`config.mk`:
```
export PLATFORM = ihp-sg13g2
export DESIGN_NAME = mc_ctrl
export DESIGN_NICKNAME = d
export VERILOG_FILES = /design/src/rtl/mc_ctrl.sv
export SDC_FILE = /design/constraint.sdc
export NUM_CORES = 1
export LEC_CHECK = 0
export BUFFER_PORTS_ARGS = -buffer_cell sg13g2_buf_2
export CAP_MARGIN = 20
export CORE_AREA = 18 18 84 87
export CTS_CLUSTER_DIAMETER = 60
export DETAILED_ROUTE_END_ITERATION = 7
export DIE_AREA = 0 0 102 105
export GPL_TIMING_DRIVEN = 0
export SLEW_MARGIN = 20
export SYNTH_ARGS = -nofsm -noshare
export SYNTH_HDL_FRONTEND = slang
export SYNTH_SLANG_ARGS = --single-unit
export TNS_END_PERCENT = 50
```
`constraint.sdc`:
```
create_clock -name clk -period 1.6 [get_ports clk]
set_clock_uncertainty 0.2 [all_clocks]
set_input_delay 0.24 -clock clk [delete_from_list [all_inputs] [get_ports clk]]
set_output_delay 0.24 -clock clk [all_outputs]
set_load 0.005 [all_outputs]
```
`src/rtl/mc_ctrl.sv`:
```
// mc_ctrl: multi-cycle LOAD/STORE/MOV/MAC controller; define MC_CTRL_MEM_TIMEOUT_EN to add a MEM wait timeout
module mc_ctrl #(
  parameter int OPCODE_WIDTH = 3,
  parameter int MAC_CYCLES   = 4
) (
  input  logic                    clk,
  input  logic                    rst,
  input  logic                    start,
  input  logic                    stop,
  input  logic [OPCODE_WIDTH-1:0] opcode,
  input  logic                    mem_ready,
  output logic                    ir_we,
  output logic                    pc_en,
  output logic                    RegWEn,
  output logic                    MemWEn,
  output logic                    mem_req,
  output logic                    mac_en,
  output logic                    busy,
  output logic                    illegal,
  output logic                    timeout,
  output logic [2:0]              state
);
  typedef enum logic [2:0] {
    IDLE   = 3'd0,
    FETCH  = 3'd1,
    DECODE = 3'd2,
    EXEC   = 3'd3,
    MEM    = 3'd4,
    WB     = 3'd5,
    ERR    = 3'd7
  } state_t;
  localparam logic [OPCODE_WIDTH-1:0] OP_LOAD  = OPCODE_WIDTH'(0);
  localparam logic [OPCODE_WIDTH-1:0] OP_STORE = OPCODE_WIDTH'(1);
  localparam logic [OPCODE_WIDTH-1:0] OP_MOV   = OPCODE_WIDTH'(2);
  localparam logic [OPCODE_WIDTH-1:0] OP_MAC   = OPCODE_WIDTH'(4);
  state_t                  cur;
  state_t                  decNext;
  state_t                  endNext;
  logic [OPCODE_WIDTH-1:0] op_q;
  logic [3:0]              execCnt;
  logic                    isStore;
  logic                    memTimeout;
  assign isStore = op_q == OP_STORE;
  assign endNext = stop ? IDLE : FETCH;
  assign state   = cur;
  // route the live opcode to its first execution state; anything unlisted is illegal
  always_comb decNext = (opcode == OP_LOAD || opcode == OP_STORE) ? MEM :
                        opcode == OP_MOV ? WB :
                        opcode == OP_MAC ? EXEC : ERR;
`ifdef MC_CTRL_MEM_TIMEOUT_EN
  logic [4:0] memWait;
  assign memTimeout = cur == MEM && !mem_ready && memWait == 5'd15;
  // count cycles spent waiting in MEM; the timeout flag stays set until reset
  always_ff @(posedge clk) begin
    if (rst) begin
      memWait <= 5'd0;
      timeout <= 1'b0;
    end else begin
      memWait <= cur == MEM ? memWait + 5'd1 : 5'd0;
      if (memTimeout) timeout <= 1'b1;
    end
  end
`else
  assign memTimeout = 1'b0;
  assign timeout    = 1'b0;
`endif
  // instruction sequencing: opcode latch, MAC cycle counter and sticky illegal flag
  always_ff @(posedge clk) begin
    if (rst) begin
      cur     <= IDLE;
      op_q    <= '0;
      execCnt <= 4'd0;
      illegal <= 1'b0;
    end else begin
      case (cur)
        IDLE:    cur <= start ? FETCH : IDLE;
        FETCH:   cur <= DECODE;
        DECODE: begin
          op_q    <= opcode;
          execCnt <= 4'd0;
          cur     <= decNext;
          if (decNext == ERR) illegal <= 1'b1;
        end
        EXEC: begin
          execCnt <= execCnt + 4'd1;
          if (execCnt == 4'(MAC_CYCLES - 1)) cur <= WB;
        end
        MEM:     cur <= mem_ready ? (isStore ? endNext : WB) : memTimeout ? ERR : MEM;
        WB:      cur <= endNext;
        ERR:     cur <= ERR;
        default: cur <= ERR;
      endcase
    end
  end
  // strobes decode from state and latched opcode; a store retires in the MEM cycle its access completes
  always_comb begin
    ir_we   = cur == FETCH;
    mac_en  = cur == EXEC;
    mem_req = cur == MEM;
    MemWEn  = cur == MEM && isStore;
    RegWEn  = cur == WB;
    pc_en   = cur == WB || (cur == MEM && isStore && mem_ready);
    busy    = cur != IDLE && cur != ERR;
  end
endmodule

```
==> results of run 1 <==
## per-stage QoR
stage	area (um2)	total power, mW
floorplan	1330	0.480
global placement	1490	0.520
detailed placement	1510	0.524
CTS	1550	0.621
global route	1560	0.644
finish	1560	0.618
## worst paths after layout
path / start / end / slack (ps) / depth (start not counted)
worst max-delay path: state[1]$_SDFFE_PP0P_ / MemWEn / 140 / 6
worst min-delay path: opcode[2] / op_q[2]$_SDFFE_PP0P_ / 80 / 3
worst max register to register: state[1]$_SDFFE_PP0P_ / state[2]$_SDFFE_PP0P_ / 410 / 6
worst min register to register: illegal$_SDFFE_PP0P_ / illegal$_SDFFE_PP0P_ / 110 / 2
## report_power, final
part	total, mW	switching (mW)	internal [mW]
clock	0.0987	0.0591	0.0394
sequential	0.404	0.0146	0.390
combinational	0.115	0.0579	0.0569
total	0.618	0.132	0.486
## cell usage after synthesis (2+ instances only)
cell type,instances,area (um2)
buf_1,2,14.5
nor2_1,9,65.3
nor3_1,4,36.3
nor4_1,2,21.8
dfrbpq_1,11,539
inv_1,5,27.2
nor2_2,3,32.7
a22oi_1,3,32.5
and2_1,2,18.1
o21ai_1,3,27.2
nand2_1,6,43.5
a21o_1,4,50.8
a21oi_1,10,90.7
nand2b_2,2,29.0
nand3_1,5,45.4
## logic make-up after synthesis
| family | count (synthesis) | share of synthesized area |
|---|---|---|
| other | 2 | 0.0116 |
| buffers and inverters | 9 | 0.0780 |
| multiplexers | 1 | 0.0145 |
| AO/OA/AOI/OAI | 21 | 0.172 |
| flip-flops | 11 | 0.429 |
| AND/OR/NAND/NOR | 40 | 0.295 |
## flip-flops by register name, indices dropped and copies added, names as in the netlist
signal	flops
execCnt	4
op_q	3
state	3
illegal	1
## final cells by class
type | instances | area share
clock buffers | 3 | 0.0175
multi-input cells | 62 | 0.388
inverters | 6 | 0.0245
flip-flops and latches | 11 | 0.346
clock inverters | 1 | 0.00350
tie cells | 12 | 0.0559
repair buffers | 21 | 0.126
plain buffers | 3 | 0.0385
## per-layer routing
metal   vias up  share of wire  track usage
Metal5        -              0            0
Metal4        0          0.017            0
Metal3       11           0.39       0.0464
Metal2      268           0.59        0.100
Metal1      356              -            -
## timing repair
| action | 4_1_cts | 5_1_grt |
|---|---|---|
| hold endpoints to repair | 1 | 0 |
| setup endpoints to repair | 0 | 1 |
| hold buffers | 1 | 0 |
| gates resized for setup | 0 | 1 |
## worst max-delay path, cell delays in order (launching register included)
cell and delay, ps:
dfrbpq_1 230, buf_16 90, buf_2 110, nand2b_2 150, nor2_2 90, and2_1 100
buf_2 80
==> metrics, run 1 <==
share of cells above drive strength 1 0.252; startpoint types register; Fmax achieved 685 MHz; ANT cells 0; initial antenna violation count 0; Setup TNS 0 ps; Post-Syn Instances 84; fin crit period 1460 ps; drt pass-1 iters 4; final hold viol count 0; Main synth FF type dfrbpq_1; DR WL Metal4 41 um; Top-Level Pins 20; GPL Wtd Cong 0.463; Worst VDD drop 2.99 mV; Mapped Area 1260 um2; CP Max Fanout 8; fillcell total 301; Avg WL per Cell 19.9 um; pwr dens 397 nW/um2; wire length on Metal3 928 um; number of synthesized register bits 11; most common cell after layout, fill and taps aside buf_2; max-fanout violation count 0; CP endpoint kind output pin; post-layout util 0.348; commonest cells after routing, fill and taps aside 22 x buf_2, 11 x dfrbpq_1, 11 x tiehi; Tapcells 0; CTS max path bufs 2; effective utilization at floorplan 0.281; vias in the first global route 630; Hold WC Path Type input pin to register; Distinct cells, synth 28; Setup Fix Bufs, Post-CTS 0; die height 105 um; Core ar. 4470 um2; CTS tree done; placed insts 114; FF/Latch Area 539 um2; Clk pin slew, worst setup/hold paths 70 ps; Via Count 635; routed wire length 2370 um; Multi-input gate area 604 um2; largest net degree at the start of global routing 9; Tightest Pin Transition 192 ps; root buf cell buf_2; Max-cap violations 0; number of core rows 18; Num CTS Buffers 3; grt ovf 0; pre-CTS WS 292 ps; area delta synth->final 24.0%; RSZ-0062 raised after global routing false; relative slew slack 0.923; Leak 188 nW; die area 10700 um2; dpl hpwl 1940 um; Setup CP Type register to output pin; fin crit share 0.912; first-pass GRT wire length 3970 um; CTS Sinks 11; crit path DAT 1020 ps; H-tree levels 1; Final Setup Violations 0; Syn. warnings 1; post-route setup slack 141 ps; DRC viols 0; status completed; Die W 102 um; register area share after synthesis 0.429; GRT Overall Usage 0.0345; Mean Syn Cell Area 14.9 um2; WP data required 1160 ps; ANT nets after route 0; post-route insts no fill 119; port bufs 18; worst-skew pair later-pin latency 170 ps; pins over their slew limit 0; WHS 76.6 ps; initial drt markers 60; Metal2 wire length 1400 um; vias per inst 5.34; Total Nets Final 128
No activity file was read; power rests on OpenSTA's default activity.
==> run 2, diff against run 1 <==
--- a/config.mk
+++ b/config.mk
@@ -7,10 +7,10 @@
 export LEC_CHECK = 0
 export BUFFER_PORTS_ARGS = -buffer_cell sg13g2_buf_2
 export CAP_MARGIN = 20
-export CORE_AREA = 18 18 84 87
+export CORE_AREA = 20 20 86 89
 export CTS_CLUSTER_DIAMETER = 60
 export DETAILED_ROUTE_END_ITERATION = 7
-export DIE_AREA = 0 0 102 105
+export DIE_AREA = 0 0 106 109
 export GPL_TIMING_DRIVEN = 0
 export SLEW_MARGIN = 20
 export SYNTH_ARGS = -nofsm -noshare
==> metrics, run 2 (synthesized netlist as in run 1, its figures left out) <==
Total Nets Final 128; Top-Level Pins 20; max-fanout violation count 0; max reg flops 4; Tightest Pin Transition 186 ps; RSZ-0062 raised after global routing false; pwr dens 395 nW/um2; Fmax achieved 669 MHz; Hold WC Path Type input pin to register; most common cell after layout, fill and taps aside buf_2; Final Setup Violations 0; die area 11600 um2; Worst VDD drop 2.41 mV; Reg with most FFs execCnt; fin crit period 1490 ps; Setup CP Type register to output pin; max incr delay on CP 240 ps; total chip power 614 uW; drt pass-1 iters 4; Clk pin slew, worst setup/hold paths 70 ps; fin crit share 0.934; fillcell total 286; share of cells above drive strength 1 0.244; commonest cells after routing, fill and taps aside 21 x buf_2, 11 x dfrbpq_1, 11 x tiehi; Max-cap violations 0; DRC viols 0; final hold viol count 0; initial drt markers 29; slowest CP cell dfrbpq_1; Avg WL per Cell 20.4 um; root buf cell buf_2; routed wire length 2430 um; CTS Sinks 11; Metal2 wire length 1340 um; wire length on Metal3 1050 um; port bufs 18; crit path DAT 1050 ps; DR WL Metal4 38 um; ANT cells 0; worst-skew pair later-pin latency 170 ps; Tapcells 0; number of core rows 17; vias per inst 5.37; post-layout util 0.368; GRT Overall Usage 0.0308; vias in the first global route 658; startpoint types register; status completed; relative slew slack 0.926; Leak 171 nW; area delta synth->final 23.8%; Setup TNS 0 ps; H-tree levels 1; GPL Wtd Cong 0.477; WP data required 1160 ps; largest net degree at the start of global routing 9; effective utilization at floorplan 0.297; Num CTS Buffers 3; CP cell instances buf_16 > buf_1 > nand2b_2 > nor2_2 > buf_2; Via Count 639; final instance area 1550 um2; first-pass GRT wire length 3950 um; CP Max Fanout 8; post-place instance area 1510 um2; CTS max path bufs 2; initial antenna violation count 0; grt ovf 0; pins over their slew limit 0; Core ar. 4230 um2; ANT nets after route 0; CTS tree done; die height 109 um; CP endpoint kind output pin; Die W 106 um; dpl hpwl 1990 um; Setup Fix Bufs, Post-CTS 0
run 2: timing repair:
action | CTS | global route
hold buffers | 1 | 0
endpoints found under the hold margin | 1 | 0
gates resized for setup | 0 | 0
run 2: final cells by class:
cell class | count | area [um2] | area share
plain buffers | 3 | 59.9 | 0.0385
clock buffers | 3 | 27.2 | 0.0175
clock inverters | 1 | 5.44 | 0.00350
inverters | 6 | 38.1 | 0.0245
multi-input cells | 62 | 604 | 0.389
flip-flops and latches | 11 | 539 | 0.347
tie cells | 12 | 87.1 | 0.0560
repair buffers | 21 | 194 | 0.125
run 2: critical path: cells and delay by family (launching register included):
kind | cells | cell delay (ps)
buf+inv | 3 | 370
simple gates | 2 | 290
flops | 1 | 240
run 2: layer usage:
layer	share of wire	vias to the layer above	global-route usage
Metal1	-	356	-
Metal2	0.55	269	0.0752
Metal3	0.43	14	0.0505
Metal4	0.016	0	0
Metal5	0	-	0
run 2: path summary, 6_finish.rpt:
| path | from | endpoint | slack (ps) | depth (start not counted) |
|---|---|---|---|---|
| max | state[1]$_SDFFE_PP0P_ | mac_en | 110 | 5 |
| min | opcode[0] | op_q[0]$_SDFFE_PP0P_ | 70 | 3 |
| max reg2reg | state[1]$_SDFFE_PP0P_ | execCnt[1]$_SDFFE_PP0P_ | 270 | 6 |
| min reg2reg | illegal$_SDFFE_PP0P_ | illegal$_SDFFE_PP0P_ | 110 | 2 |
run 2: report_power, final:
group	internal (mW)	switching (mW)	total, mW
sequential	0.390	0.0140	0.404
clock	0.0394	0.0567	0.0962
combinational	0.0563	0.0575	0.114
run 2: stage by stage:
| step | hold slack (ps) | cells | setup WS [ps] |
|---|---|---|---|
| after floorplan | 77.5 | 94 | 576 |
| after global placement | 85.2 | 112 | 494 |
| after detailed placement | 89.0 | 114 | 303 |
| after CTS | 60.6 | 119 | 102 |
| after global routing | 68.5 | 119 | 12.3 |
| final | 67.8 | 119 | 106 |
